File: config.mk
export PLATFORM = ihp-sg13g2
export DESIGN_NAME = qgemm_basic_reset_sequencer
export DESIGN_NICKNAME = d
export VERILOG_FILES = /design/src/rtl/qgemm_basic_reset_seq_pkg.sv /design/src/rtl/qgemm_basic_sat_counter.sv /design/src/rtl/qgemm_basic_reset_sequencer.sv
export SDC_FILE = /design/constraint.sdc
export NUM_CORES = 1
export LEC_CHECK = 0
export BUFFER_PORTS_ARGS = -buffer_cell sg13g2_buf_4
export CAP_MARGIN = 20
export CORE_ASPECT_RATIO = 1.4
export CORE_MARGIN = 18
export CORE_UTILIZATION = 50
export CTS_BUF_LIST = sg13g2_buf_8
export CTS_CLUSTER_DIAMETER = 80
export DETAILED_ROUTE_END_ITERATION = 16
export PLACE_DENSITY = 0.71
export SYNTH_ARGS = -nofsm -noshare
export SYNTH_HDL_FRONTEND = slang
export SYNTH_SLANG_ARGS = --single-unit
export TNS_END_PERCENT = 5
File: constraint.sdc
create_clock -name clk -period 1.1 [get_ports clk]
set_clock_uncertainty 0.1 [all_clocks]
set_input_delay 0.22 -clock clk [delete_from_list [all_inputs] [get_ports clk]]
set_output_delay 0.22 -clock clk [all_outputs]
set_load 0.05 [all_outputs]
File: src/rtl/qgemm_basic_reset_seq_pkg.sv
// qgemm_basic_reset_seq_pkg
//   Shared definitions for the qgemm_basic reset sequencer:
//   - seq_state_e : sequencer FSM states
//   - DEF_*       : default parameter values
//   - cnt_width() : counter width able to hold 0..max_val without wrapping
package qgemm_basic_reset_seq_pkg;

  typedef enum logic [2:0] {
    WAIT_LOCK,
    FILTER,
    RELEASE,
    RUN,
    HOLD
  } seq_state_e;

  localparam int DEF_NUM_DOMAIN          = 3;
  localparam int DEF_LOCK_FILTER_CYCLES  = 16;
  localparam int DEF_RELEASE_GAP_CYCLES  = 8;
  localparam int DEF_LOCK_TIMEOUT_CYCLES = 1024;

  // Width of a counter covering 0..max_val; never less than one bit.
  function automatic int cnt_width(input int max_val);
    if (max_val < 1) return 1;
    return $clog2(max_val + 1);
  endfunction

endpackage

File: src/rtl/qgemm_basic_sat_counter.sv
// qgemm_basic_sat_counter
//   Up-counter that saturates at MAX. Used for the lock timeout, lock
//   filter and release gap counters of the reset sequencer.
// Ports:
//   clk     in  clock
//   rst     in  synchronous active-high reset (count -> 0)
//   clear   in  synchronous clear, wins over enable
//   enable  in  count one step this edge (held at MAX once there)
//   reached out high when the enabled step on this edge brings the count
//               to MAX; purely a function of enable and the current count,
//               so the owner may use it to decide clear without a loop
module qgemm_basic_sat_counter
  import qgemm_basic_reset_seq_pkg::*;
#(
  parameter int MAX = 1
) (
  input  logic clk,
  input  logic rst,
  input  logic clear,
  input  logic enable,
  output logic reached
);

  localparam int W = cnt_width(MAX);
  localparam logic [W-1:0] MAX_VAL  = W'(MAX);
  localparam logic [W-1:0] LAST_VAL = W'(MAX - 1);

  logic [W-1:0] count;

  // NOTE: state is written with non-blocking assignments so every register
  // samples the pre-edge values of the others, independent of block order.
  always_ff @(posedge clk) begin
    if (rst || clear) begin
      count <= '0;
    end else if (enable && (count != MAX_VAL)) begin
      count <= count + W'(1);
    end
  end

  assign reached = enable && (count == LAST_VAL);

endmodule

File: src/rtl/qgemm_basic_reset_sequencer.sv
// qgemm_basic_reset_sequencer
//   Waits for a filtered PLL lock, then releases the per-domain active-low
//   resets in index order with a fixed gap. Lock loss or a software request
//   re-asserts all resets; lock timeout and lock loss raise sticky flags.
// Ports:
//   clk              in  clock
//   rst              in  synchronous active-high reset
//   pll_locked       in  PLL lock, already synchronous to clk
//   soft_reset_req   in  one-cycle request to re-run the release sequence
//   domain_rstnn     out [NUM_DOMAIN] active-low domain resets
//   seq_done         out high while all domains are released
//   lock_timeout_err out sticky: no lock within LOCK_TIMEOUT_CYCLES
//   lock_lost_err    out sticky: lock dropped during RELEASE/RUN/HOLD
// All outputs come straight from registers.
module qgemm_basic_reset_sequencer
  import qgemm_basic_reset_seq_pkg::*;
#(
  parameter int NUM_DOMAIN          = DEF_NUM_DOMAIN,
  parameter int LOCK_FILTER_CYCLES  = DEF_LOCK_FILTER_CYCLES,
  parameter int RELEASE_GAP_CYCLES  = DEF_RELEASE_GAP_CYCLES,
  parameter int LOCK_TIMEOUT_CYCLES = DEF_LOCK_TIMEOUT_CYCLES
) (
  input  logic                  clk,
  input  logic                  rst,
  input  logic                  pll_locked,
  input  logic                  soft_reset_req,
  output logic [NUM_DOMAIN-1:0] domain_rstnn,
  output logic                  seq_done,
  output logic                  lock_timeout_err,
  output logic                  lock_lost_err
);

  localparam int IDX_W = cnt_width(NUM_DOMAIN - 1);
  localparam logic [IDX_W-1:0] LAST_IDX = IDX_W'(NUM_DOMAIN - 1);

  seq_state_e             state_q, state_d;
  logic [IDX_W-1:0]       idx_q, idx_d;
  logic [NUM_DOMAIN-1:0]  domain_rstnn_d;
  logic                   seq_done_d;
  logic                   lock_timeout_err_d;
  logic                   lock_lost_err_d;

  logic timeout_en, timeout_clr, timeout_hit;
  logic filter_en,  filter_clr,  filter_hit;
  logic gap_en,     gap_clr,     gap_hit;

  // Consecutive low samples while waiting for lock.
  qgemm_basic_sat_counter #(.MAX(LOCK_TIMEOUT_CYCLES)) u_timeout_cnt (
    .clk     (clk),
    .rst     (rst),
    .clear   (timeout_clr),
    .enable  (timeout_en),
    .reached (timeout_hit)
  );

  // Consecutive high samples of pll_locked before release starts.
  qgemm_basic_sat_counter #(.MAX(LOCK_FILTER_CYCLES)) u_filter_cnt (
    .clk     (clk),
    .rst     (rst),
    .clear   (filter_clr),
    .enable  (filter_en),
    .reached (filter_hit)
  );

  // Spacing between release steps, and the HOLD duration after a soft reset.
  qgemm_basic_sat_counter #(.MAX(RELEASE_GAP_CYCLES)) u_gap_cnt (
    .clk     (clk),
    .rst     (rst),
    .clear   (gap_clr),
    .enable  (gap_en),
    .reached (gap_hit)
  );

  always_ff @(posedge clk) begin
    if (rst) begin
      state_q          <= WAIT_LOCK;
      idx_q            <= '0;
      domain_rstnn     <= '0;
      seq_done         <= 1'b0;
      lock_timeout_err <= 1'b0;
      lock_lost_err    <= 1'b0;
    end else begin
      state_q          <= state_d;
      idx_q            <= idx_d;
      domain_rstnn     <= domain_rstnn_d;
      seq_done         <= seq_done_d;
      lock_timeout_err <= lock_timeout_err_d;
      lock_lost_err    <= lock_lost_err_d;
    end
  end

  // NOTE: every signal assigned below gets a default first, so no path
  // leaves it unassigned and no latch is inferred.
  always_comb begin
    state_d            = state_q;
    idx_d              = idx_q;
    domain_rstnn_d     = domain_rstnn;
    seq_done_d         = seq_done;
    lock_timeout_err_d = lock_timeout_err;
    lock_lost_err_d    = lock_lost_err;
    // Counters idle at zero unless the current state is actively using them.
    timeout_en  = 1'b0;
    timeout_clr = 1'b1;
    filter_en   = 1'b0;
    filter_clr  = 1'b1;
    gap_en      = 1'b0;
    gap_clr     = 1'b1;

    unique case (state_q)
      WAIT_LOCK: begin
        if (pll_locked) begin
          filter_en  = 1'b1;
          filter_clr = 1'b0;
          // With a one-sample filter the first high sample already qualifies.
          if (filter_hit) begin
            filter_clr = 1'b1;
            idx_d      = '0;
            state_d    = RELEASE;
          end else begin
            state_d = FILTER;
          end
        end else begin
          timeout_en  = 1'b1;
          timeout_clr = 1'b0;
          if (timeout_hit) lock_timeout_err_d = 1'b1;
        end
      end

      FILTER: begin
        // A glitch while filtering only restarts the wait; it is not an error.
        if (!pll_locked) begin
          state_d = WAIT_LOCK;
        end else begin
          filter_en  = 1'b1;
          filter_clr = 1'b0;
          if (filter_hit) begin
            filter_clr = 1'b1;
            idx_d      = '0;
            state_d    = RELEASE;
          end
        end
      end

      RELEASE: begin
        if (!pll_locked) begin
          domain_rstnn_d  = '0;
          seq_done_d      = 1'b0;
          lock_lost_err_d = 1'b1;
          state_d         = WAIT_LOCK;
        end else begin
          gap_en  = 1'b1;
          gap_clr = 1'b0;
          if (gap_hit) begin
            gap_clr               = 1'b1;
            domain_rstnn_d[idx_q] = 1'b1;
            if (idx_q == LAST_IDX) begin
              seq_done_d = 1'b1;
              state_d    = RUN;
            end else begin
              idx_d = idx_q + IDX_W'(1);
            end
          end
        end
      end

      RUN: begin
        // Lock loss takes priority over a coincident soft reset request.
        if (!pll_locked) begin
          domain_rstnn_d  = '0;
          seq_done_d      = 1'b0;
          lock_lost_err_d = 1'b1;
          state_d         = WAIT_LOCK;
        end else if (soft_reset_req) begin
          domain_rstnn_d = '0;
          seq_done_d     = 1'b0;
          state_d        = HOLD;
        end
      end

      HOLD: begin
        if (!pll_locked) begin
          domain_rstnn_d  = '0;
          seq_done_d      = 1'b0;
          lock_lost_err_d = 1'b1;
          state_d         = WAIT_LOCK;
        end else begin
          gap_en  = 1'b1;
          gap_clr = 1'b0;
          // Lock is already known good here, so go straight to release.
          if (gap_hit) begin
            gap_clr = 1'b1;
            idx_d   = '0;
            state_d = RELEASE;
          end
        end
      end

      default: begin
        domain_rstnn_d = '0;
        seq_done_d     = 1'b0;
        state_d        = WAIT_LOCK;
      end
    endcase
  end

endmodule

; After elaboration in Yosys (flattened, before gate mapping)
; Index checks and enable logic that the tools add are counted.
[op_classes]
mul = 0
magnitude_cmp = 2
n_div = 0
bitwise_logic = 3
n_mux = 47
n_eq_ne = 25
n_reduce_logical = 21
n_shift = 0
add_sub_neg = 4
[ops]
columns = op, n
row1 = $mux W3, 15
row2 = $mux W1, 19
row3 = $mux W2, 8
row4 = $ne A3 B3 Y1 const B, 5
row5 = $pmux W3 S5, 1
row6 = $ne A2 B2 Y1 const B, 7
row7 = $pmux W3 S4, 1
row8 = $add A11 B1 Y11 const B, 1
row9 = $eq A11 B10 Y1 const B, 1
row10 = $ne A11 B11 Y1 const B, 1
row11 = $reduce_and A8 Y1, 1
row12 = $logic_and A1 B1 Y1, 7
row13 = $eq A3 B2 Y1 const B, 2
row14 = $pmux W2 S3, 1
row15 = $reduce_and A6 Y1, 1
row16 = $add A5 B1 Y5 const B, 1
row17 = $eq A5 B4 Y1 const B, 1
row18 = $ne A5 B5 Y1 const B, 1
row19 = $reduce_and A5 Y1, 1
row20 = $add A4 B1 Y4 const B, 1
row21 = $eq A4 B3 Y1 const B, 1
row22 = $ne A2 B1 Y1 const B, 2
row23 = $ne A4 B4 Y1 const B, 1
row24 = $pmux W1 S4, 1
row25 = other kinds (17), 21
[word_totals]
inputBits = 4
latch_bits = 0
ramBits = 0
rom_bits = 0
reg_bits = 31
n_memories = 0

; Logic depth before layout (Yosys ltp)
; Gate-level depths: netlist of run 1.
[logic_depth]
ltp_word = 8
mapped_depth = 6
ltp_nobuf = 5

; By module
; A second synthesis of run 1 with hierarchy kept.
[hier_totals]
hier_cells = 208
hier_area_um2 = 3264.1
[by_module_without_submodules]
columns = module, cells_each, area_per_inst_um2, seq_area_each_um2, instances
row1 = qgemm_basic_reset_sequencer, 96, 1366.2, 538.9, 1
row2 = qgemm_basic_sat_counter (u_timeout_cnt), 65, 1092.3, 538.9, 1
row3 = qgemm_basic_sat_counter (u_filter_cnt), 27, 450.0, 244.9, 1
row4 = qgemm_basic_sat_counter (u_gap_cnt), 20, 355.6, 196.0, 1

; Least setup slack after synthesis of run 1
; No wires, ideal clock.
[synth_timing]
path_kind = input -> register
startpoint = input port pll_locked
endpoint = register u_timeout_cnt.count[9]
setup_ns = 0.122
t_arrival_ns = 0.916
slack_ns = -0.039
cell_stages = 6
path_cell_list = buf_4 or4_2 nor3_2 nand3_1 xor2_1 nor2_1
[synth_between]
elab_chain_len = 3
[synth_rtl]
columns = element, line
row1 = "start, declared", qgemm_basic_reset_sequencer.sv:25  ; input logic pll_locked,
row2 = $mux W1, qgemm_basic_reset_sequencer.sv:111  ; if (pll_locked) begin
row3 = $mux W1, qgemm_basic_reset_sequencer.sv:109  ; unique case (state_q)
row4 = $logic_and A1 B1 Y1 or $logic_or A1 B1 Y1 (tied branches), "qgemm_basic_sat_counter.sv:35, qgemm_basic_sat_counter.sv:33"
row5 = "end signal, assigned", qgemm_basic_sat_counter.sv:36  ; count <= count + W'(1);
row6 = "end, declared", qgemm_basic_sat_counter.sv:28  ; logic [W-1:0] count;
; Parallel ways exist; a longest one is shown, timed or not.
; A chain may end at the register's enable or synchronous reset.

; Worst setup path after layout of run 1
[layout_timing]
startpoint = register u_gap_cnt.count[1]
endpoint = register state_q[0]
[layout_between]
elab_chain_len = 4
[layout_rtl]
columns = element, line
row1 = "start, declared", qgemm_basic_sat_counter.sv:28
row2 = "start signal, assigned", qgemm_basic_sat_counter.sv:36
row3 = $eq A4 B3 Y1 (*), qgemm_basic_sat_counter.sv:40  ; assign reached = enable && (count == LAST_VAL);
row4 = $logic_and A1 B1 Y1 (*), qgemm_basic_sat_counter.sv:40
row5 = $ne A3 B3 Y1 (no line), --
row6 = $reduce_and A6 Y1 (no line) (*), --
row7 = "end signal, assigned", qgemm_basic_reset_sequencer.sv:83  ; state_q <= state_d;
row8 = "end, declared", qgemm_basic_reset_sequencer.sv:36  ; seq_state_e state_q, state_d;
; Mark *: on every way between the ends. The rest lies on a longest branch, timed or not.

==> impl_metrics.ini, run 1 <==
[run_status]
status = finished with violations
violations = setup timing

[grt]
track_usage_pct = 5.75
grt_pass1_wl_um = 8060
grt.overflow.total = 0
grt_max_degree = 9
first_global_vias = 1402
antenna_found_initial = 0

[logic_synthesis]
ys_types = 32
synth_top_area_share_pct = 51.4
ys_ff_latch = 31
yosysTopAreaCell = dfrbpq_1
yosysWarnings = 1
yosys-top-cells-area = dfrbpq_1 51%, nor2_1 7.9%, xor2_1 4.4%, nor3_1 3.7%, a21oi_1 3.1%
syn_area_per_cell_um2 = 16.2
synth_commonest_cells = 32 x nor2_1, 31 x dfrbpq_1, 12 x nor3_1
syn_area_mm2 = 0.00296
seq_area_frac_synth_pct = 51.4
synth_ff_type = dfrbpq_1
synthCells = 182
yosysMostFrequentCell = nor2_1

[clocking]
cts_buffer_depth = 2
cts_htree_levels = 3
root_buffer = buf_8
clk_latency_ns = 0.17
cts_buffers = 9
cts.sinks = 31
clk_pin_slew_ns = 0.02
hold_buffers = 0
cts_tree = built

[routing]
route.metal3.wl_um = 1610
dr.pass1.iters = 4
drtIter0Drc = 74
viasPerCell = 5.31
routed_wl_um = 4830
drc = 0
vias = 1456
wl_per_cell_um = 17.6
route.layer.metal2.wl_um = 2990
ant_nets = 0
dr_wl_metal4_um = 219

[power_and_ir_drop]
p_seq_share_pct = 54.9
p_int_mw = 2.43
power_density_mw_per_mm2 = 770
clkPwrFrac_pct = 30.1
cellLeakagePower_nw = 122
p_sw_uw = 560
swShare_pct = 18.8
p_total_mw = 2.99
ir_worst_vdd_uv = 6670
pwr-share-comb_pct = 15.0

[worst_setup_path]
crit_path_start = u_gap_cnt.count[1]
critPathMaxFanout = 4
r2r.worst_path.cells = 6
r2r-end = state_q[0]
worst_ep_required_time_ns = 1.05
critPathLaunchType = flop
crit_path_end = state_q[0]
endpoint_kind = flop
worstSetupPathType = flop to flop
reg2reg_slack_ns = -0.06
cp.arrival_ns = 1.11
timing.rr.start = u_gap_cnt.count[1]

[placed_design]
placed_cell_area_mm2 = 0.00358
gp_congestion = 0.460
numPortBuffers = 9
hpwl_um = 3690

[floorplan]
n_tap_cell = 0
die_w_um = 101
floorplan.rows = 23
core-area_mm2 = 0.00559
initial_core_util_pct = 52.9
dieArea_mm2 = 0.0128
dieHeight_um = 127
num_io_pins = 10

[timing]
drv_slew = 0
slew_headroom_pct = 90.3
rsz0062_at_grt = true
worstMarginPinSlew_ns = 0.242
setup_viol = 3
setup_ws_ns = -0.0580
timing.fmax_mhz = 864
period_share_pct = 105
fin_crit_ns = 1.16
fin_tns_setup_ns = -0.102
drv_fanout = 0
hold_viol = 0

[finish]
final_nets = 279
insertedDiodeCount = 0
final_cell_area_mm2 = 0.00388
drive_above_1_share_pct = 14.2
area_delta_synth_final_pct = 31.2

[run]
maxCapViolCount = 0

[worst_hold_path]
hold_path_class = input pin to flop
==> final cells by class <==
cell class / instances / area (um2)
fill: 296 / 1710
sequential: 31 / 1520
multi-input combinational: 136 / 1350
timing repair buffer: 58 / 521
tie: 31 / 225
clock buffer: 9 / 212
inverter: 8 / 43.5
clock inverter: 1 / 5.44
==> critical path: stages (launching register included) <==
cell and delay [ns]:
dfrbpq_2 0.18, nand3_1 0.15, buf_2 0.13, o21ai_1 0.13, a21oi_2 0.10, nand2b_1 0.11
mux2_1 0.14
==> metrics by stage <==
| stage | util (%) | worst slack (ns) | hold WS [ns] | instances |
|---|---|---|---|---|
| 2_1_floorplan | - | -0.0225 | 0.176 | 212 |
| 3_3_place_gp | 64.0 | -0.0328 | 0.181 | 261 |
| 3_5_place_dp | 64.0 | -0.0724 | 0.183 | 261 |
| 4_1_cts | 68.7 | -0.0358 | 0.0985 | 274 |
| 5_1_grt | 69.4 | -0.144 | 0.0970 | 274 |
| 6_report | 69.4 | -0.0580 | 0.105 | 274 |
==> state kept, by name (all words and copies together) (netlist names) <==
signal / count
lock_lost_err: 1
u_filter_cnt.count: 5
seq_done: 1
state_q: 3
domain_rstnn: 3
u_gap_cnt.count: 4
lock_timeout_err: 1
u_timeout_cnt.count: 11
idx_q: 2
==> layer usage <==
metal	global-route usage (%)	part of all wire, %
Metal2	17.4	62
Metal3	7.27	33
Metal4	0	4.5
Metal5	0	0
==> power by group through the flow <==
stage	Combinational (mW)	Sequential [mW]	Clock (mW)
global route	0.491	1.65	0.968
finish	0.447	1.64	0.900
CTS	0.430	1.64	0.922
floorplan	0.262	1.65	0
detailed placement	0.391	1.64	0
global placement	0.382	1.64	0
==> what timing repair did <==
| item | 4_1_cts | 5_1_grt |
|---|---|---|
| setup buffers | 3 | 0 |
| pin swaps | 6 | 6 |
| endpoints found under the setup margin | 10 | 21 |
| resized for setup | 5 | 9 |
==> cell families after synthesis <==
kind of cell              count (synthesis)  share of synthesized area [%]
xor gates and xnor gates                 15                           7.37
muxes                                     1                          0.614
and+or+nand+nor                          97                           29.0
DFF                                      31                           51.4
other                                     1                          0.246
AOI/OAI and AO/OA                        23                           7.55
buffers and inverters                    14                           3.81
==> cells in the final DEF, fill, tap and decap left out <==
master	instances
buf_1	41
tiehi	31
nor2_1	30
dfrbpq_1	29
nor3_1	11
nand2_1	10
buf_8	10
buf_4	10
inv_1	9
nand2b_1	9
xor2_1	9
o21ai_1	9
a21oi_1	8
nor2b_1	7
nand3_1	7
xnor2_1	6
buf_2	6
nor4_1	5
nand4_1	3
a21oi_2	2
nor3_2	2
or2_1	2
nor2_2	2
a21o_1	2
dfrbpq_2	2
or4_2	1
nand3b_1	1
or4_1	1
and2_1	1
or3_1	1
nand2_2	1
nor2b_2	1
a221oi_1	1
or2_2	1
a22oi_1	1
mux2_1	1
nor4_2	1
==> worst min path at each step <==
stage / startpoint / end / slack (ns) / depth (start not counted)
finish: rst / lock_lost_err / 0.11 / 2
global route: rst / lock_lost_err / 0.1 / 2
CTS: rst / lock_lost_err / 0.1 / 2
detailed placement: domain_rstnn[1] / domain_rstnn[1] / 0.18 / 2
global placement: seq_done / seq_done / 0.18 / 2
floorplan: u_gap_cnt.count[0] / u_gap_cnt.count[0] / 0.18 / 1
Note: power is estimated with default switching activity, not from simulation.
==> inputs of run 2 (changes only) <==
--- a/config.mk
+++ b/config.mk
@@ -11,10 +11,11 @@
 export CORE_MARGIN = 18
 export CORE_UTILIZATION = 50
 export CTS_BUF_LIST = sg13g2_buf_8
-export CTS_CLUSTER_DIAMETER = 80
+export CTS_CLUSTER_DIAMETER = 60
 export DETAILED_ROUTE_END_ITERATION = 16
 export PLACE_DENSITY = 0.71
 export SYNTH_ARGS = -nofsm -noshare
 export SYNTH_HDL_FRONTEND = slang
+export SYNTH_HIERARCHICAL = 1
 export SYNTH_SLANG_ARGS = --single-unit
 export TNS_END_PERCENT = 5
==> run 2 against run 1 <==
Effect of this change: the flow still finishes with violations (setup timing); non-clock buffer count is 5 higher; count of clock-buffer cells in the layout unchanged; design area grew 8.8%; combinational power is 49% lower; synthesized cell count increased by 14%; cell count is 12% higher; die area increased by 7.0%; sequential cell count did not move; hold slack improved by 0.011 ns; maximum frequency decreased by 16%; core utilization down 3.4 points; largest power group unchanged; highest routed layer unchanged.
==> impl_metrics.ini, run 2 <==
[routing]
routed_wl_um = 5400
ant_nets = 0
vias = 1583
dr_wl_metal4_um = 247
wl_per_cell_um = 17.5
drtIter0Drc = 69
dr.pass1.iters = 4
route.layer.metal2.wl_um = 3360
route.metal3.wl_um = 1790
viasPerCell = 5.14
drc = 0

[finish]
nFillCells = 352
seq_area_mm2 = 0.00152
final_common_cell = buf_1
drive_above_1_share_pct = 14.0
largest_reg_flops = 11
area_delta_synth_final_pct = 29.3
layout_common_cells = 47 x buf_1, 31 x tiehi, 29 x dfrbpq_1
multi_input_area_mm2 = 0.00159
regMostFlops = u_timeout_cnt/count
insertedDiodeCount = 0
final_nets = 307
reg_top3 = u_timeout_cnt/count x11, u_filter_cnt/count x5, u_gap_cnt/count x4

[logic_synthesis]
yosys-top-cells-area = dfrbpq_1 47%, nor2_1 5.1%, a21oi_1 3.9%, and2_1 2.8%, mux2_1 2.8%
seq_area_frac_synth_pct = 46.5
ys_types = 32
syn_area_per_cell_um2 = 15.7
ys_ff_latch = 31
yosysWarnings = 6
synth_top_area_share_pct = 46.5
yosysTopAreaCell = dfrbpq_1
synthCells = 208
synth_ff_type = dfrbpq_1
synth_commonest_cells = 31 x dfrbpq_1, 23 x nor2_1, 16 x inv_1
syn_area_mm2 = 0.00326
yosysMostFrequentCell = dfrbpq_1

[worst_setup_path]
critPathMaxFanout = 5
crit_top_cell = nor4_2
r2r-end = lock_timeout_err
max_stage_delay_ns = 0.20
critPathSlowestCell = dfrbpq_2
endpoint_kind = flop
r2r.worst_path.cells = 8
timing.rr.start = state_q[2]
critPathLaunchType = flop
worst_ep_required_time_ns = 1.05
cp.arrival_ns = 1.32
reg2reg_slack_ns = -0.28
worstSetupPathType = flop to flop
crit_chain = buf_2, nor4_2, nand4_1, buf_4, nor4_2, and2_1, a21oi_1, nor2_1

[power_and_ir_drop]
cellLeakagePower_nw = 153
p_total_mw = 2.74
ir_worst_vdd_uv = 9010
power_density_mw_per_mm2 = 649

[floorplan]
core-area_mm2 = 0.00640
n_tap_cell = 0
num_io_pins = 10
dieArea_mm2 = 0.0137
initial_core_util_pct = 51.0
floorplan.rows = 25
die_w_um = 104
dieHeight_um = 132

[timing]
drv_fanout = 0
worstMarginPinSlew_ns = 0.186
setup_viol = 31
period_share_pct = 125
slew_headroom_pct = 92.6
drv_slew = 0
setup_ws_ns = -0.276
timing.fmax_mhz = 727
fin_crit_ns = 1.38
hold_viol = 0
rsz0062_at_grt = true

[placed_design]
numPortBuffers = 9
hpwl_um = 4080
pre_cts_slack_ns = -0.361
gp_congestion = 0.436

[grt]
first_global_vias = 1609
grt_max_degree = 9
track_usage_pct = 6.12
grt_pass1_wl_um = 9190
antenna_found_initial = 0
grt.overflow.total = 0

[clocking]
clk_latency_ns = 0.17
cts.sinks = 31
hold_buffers = 0
cts_tree = built
root_buffer = buf_8
cts_buffers = 9
cts_buffer_depth = 2
clk_pin_slew_ns = 0.03
cts_htree_levels = 3

[worst_hold_path]
hold_depth = 2
hold_path_class = input pin to flop
holdPathEnd = lock_timeout_err
min_from = rst

[run]
maxCapViolCount = 0

[run_status]
violations = setup timing
status = finished with violations
[run 2: how the worst max path moves through the flow]
stage,slack [ns],start,endpoint
floorplan,-0.35,pll_locked,state_q[1]
global placement,-0.33,pll_locked,idx_q[1]
detailed placement,-0.36,pll_locked,idx_q[1]
CTS,-0.27,state_q[2],idx_q[1]
global route,-0.39,state_q[1],idx_q[1]
finish,-0.28,state_q[2],lock_timeout_err
[run 2: final cells by class]
| type | count | area share [%] |
|---|---|---|
| Multi-Input combinational cell | 151 | 37.6 |
| Sequential cell | 31 | 36.1 |
| Timing Repair Buffer | 63 | 12.9 |
| Tie cell | 31 | 5.33 |
| Clock buffer | 9 | 5.03 |
| Inverter | 16 | 2.11 |
| Clock inverter | 7 | 0.903 |
[run 2: power by group]
| group | internal, mW | switching [mW] |
|---|---|---|
| Sequential | 1.55 | 0.00658 |
| Combinational | 0.102 | 0.125 |
| Clock | 0.618 | 0.333 |
| Total | 2.27 | 0.464 |
[run 2: cells by family (layout without fill, tap and decap cells)]
family	after synthesis	after routing	share of synthesized area (%)
compound gates	32	32	10.1
xor+xnor	10	10	4.45
buf+inv	22	95	5.56
flops	31	31	46.5
mux	6	6	3.39
other cells	4	31	0.889
simple gates	103	103	29.1
[run 2: through the flow]
stage	util (%)	cell area [um2]	TNS (ns)	hold slack, ns	cells
final	66.0	4220	-4.80	0.116	308
after global routing	66.0	4220	-7.61	0.114	308
after CTS	65.9	4210	-4.77	0.112	308
after detailed placement	61.2	3920	-7.41	0.182	290
after global placement	61.2	3920	-6.83	0.180	290
after floorplan	-	3500	-5.82	0.191	235
[run 2: what timing repair did]
item                       4_1_cts  5_1_grt
gates resized for setup          6        2
setup buffers                    2        0
pin swaps                       13        2
setup endpoints to repair       31       31
[run 2: worst max-delay path: cells and delay by family, from the launching register on]
kind / cells / cell delay [ns]
compound gates: 1 / 0.05
buf+inv: 2 / 0.25
flops: 1 / 0.20
simple gates: 5 / 0.66
[run 2: layer usage]
| layer | GRT usage (%) | share of wire, % |
|---|---|---|
| Metal5 | 0 | 0 |
| Metal4 | 0.491 | 4.6 |
| Metal3 | 7.27 | 33 |
| Metal2 | 18.1 | 62 |
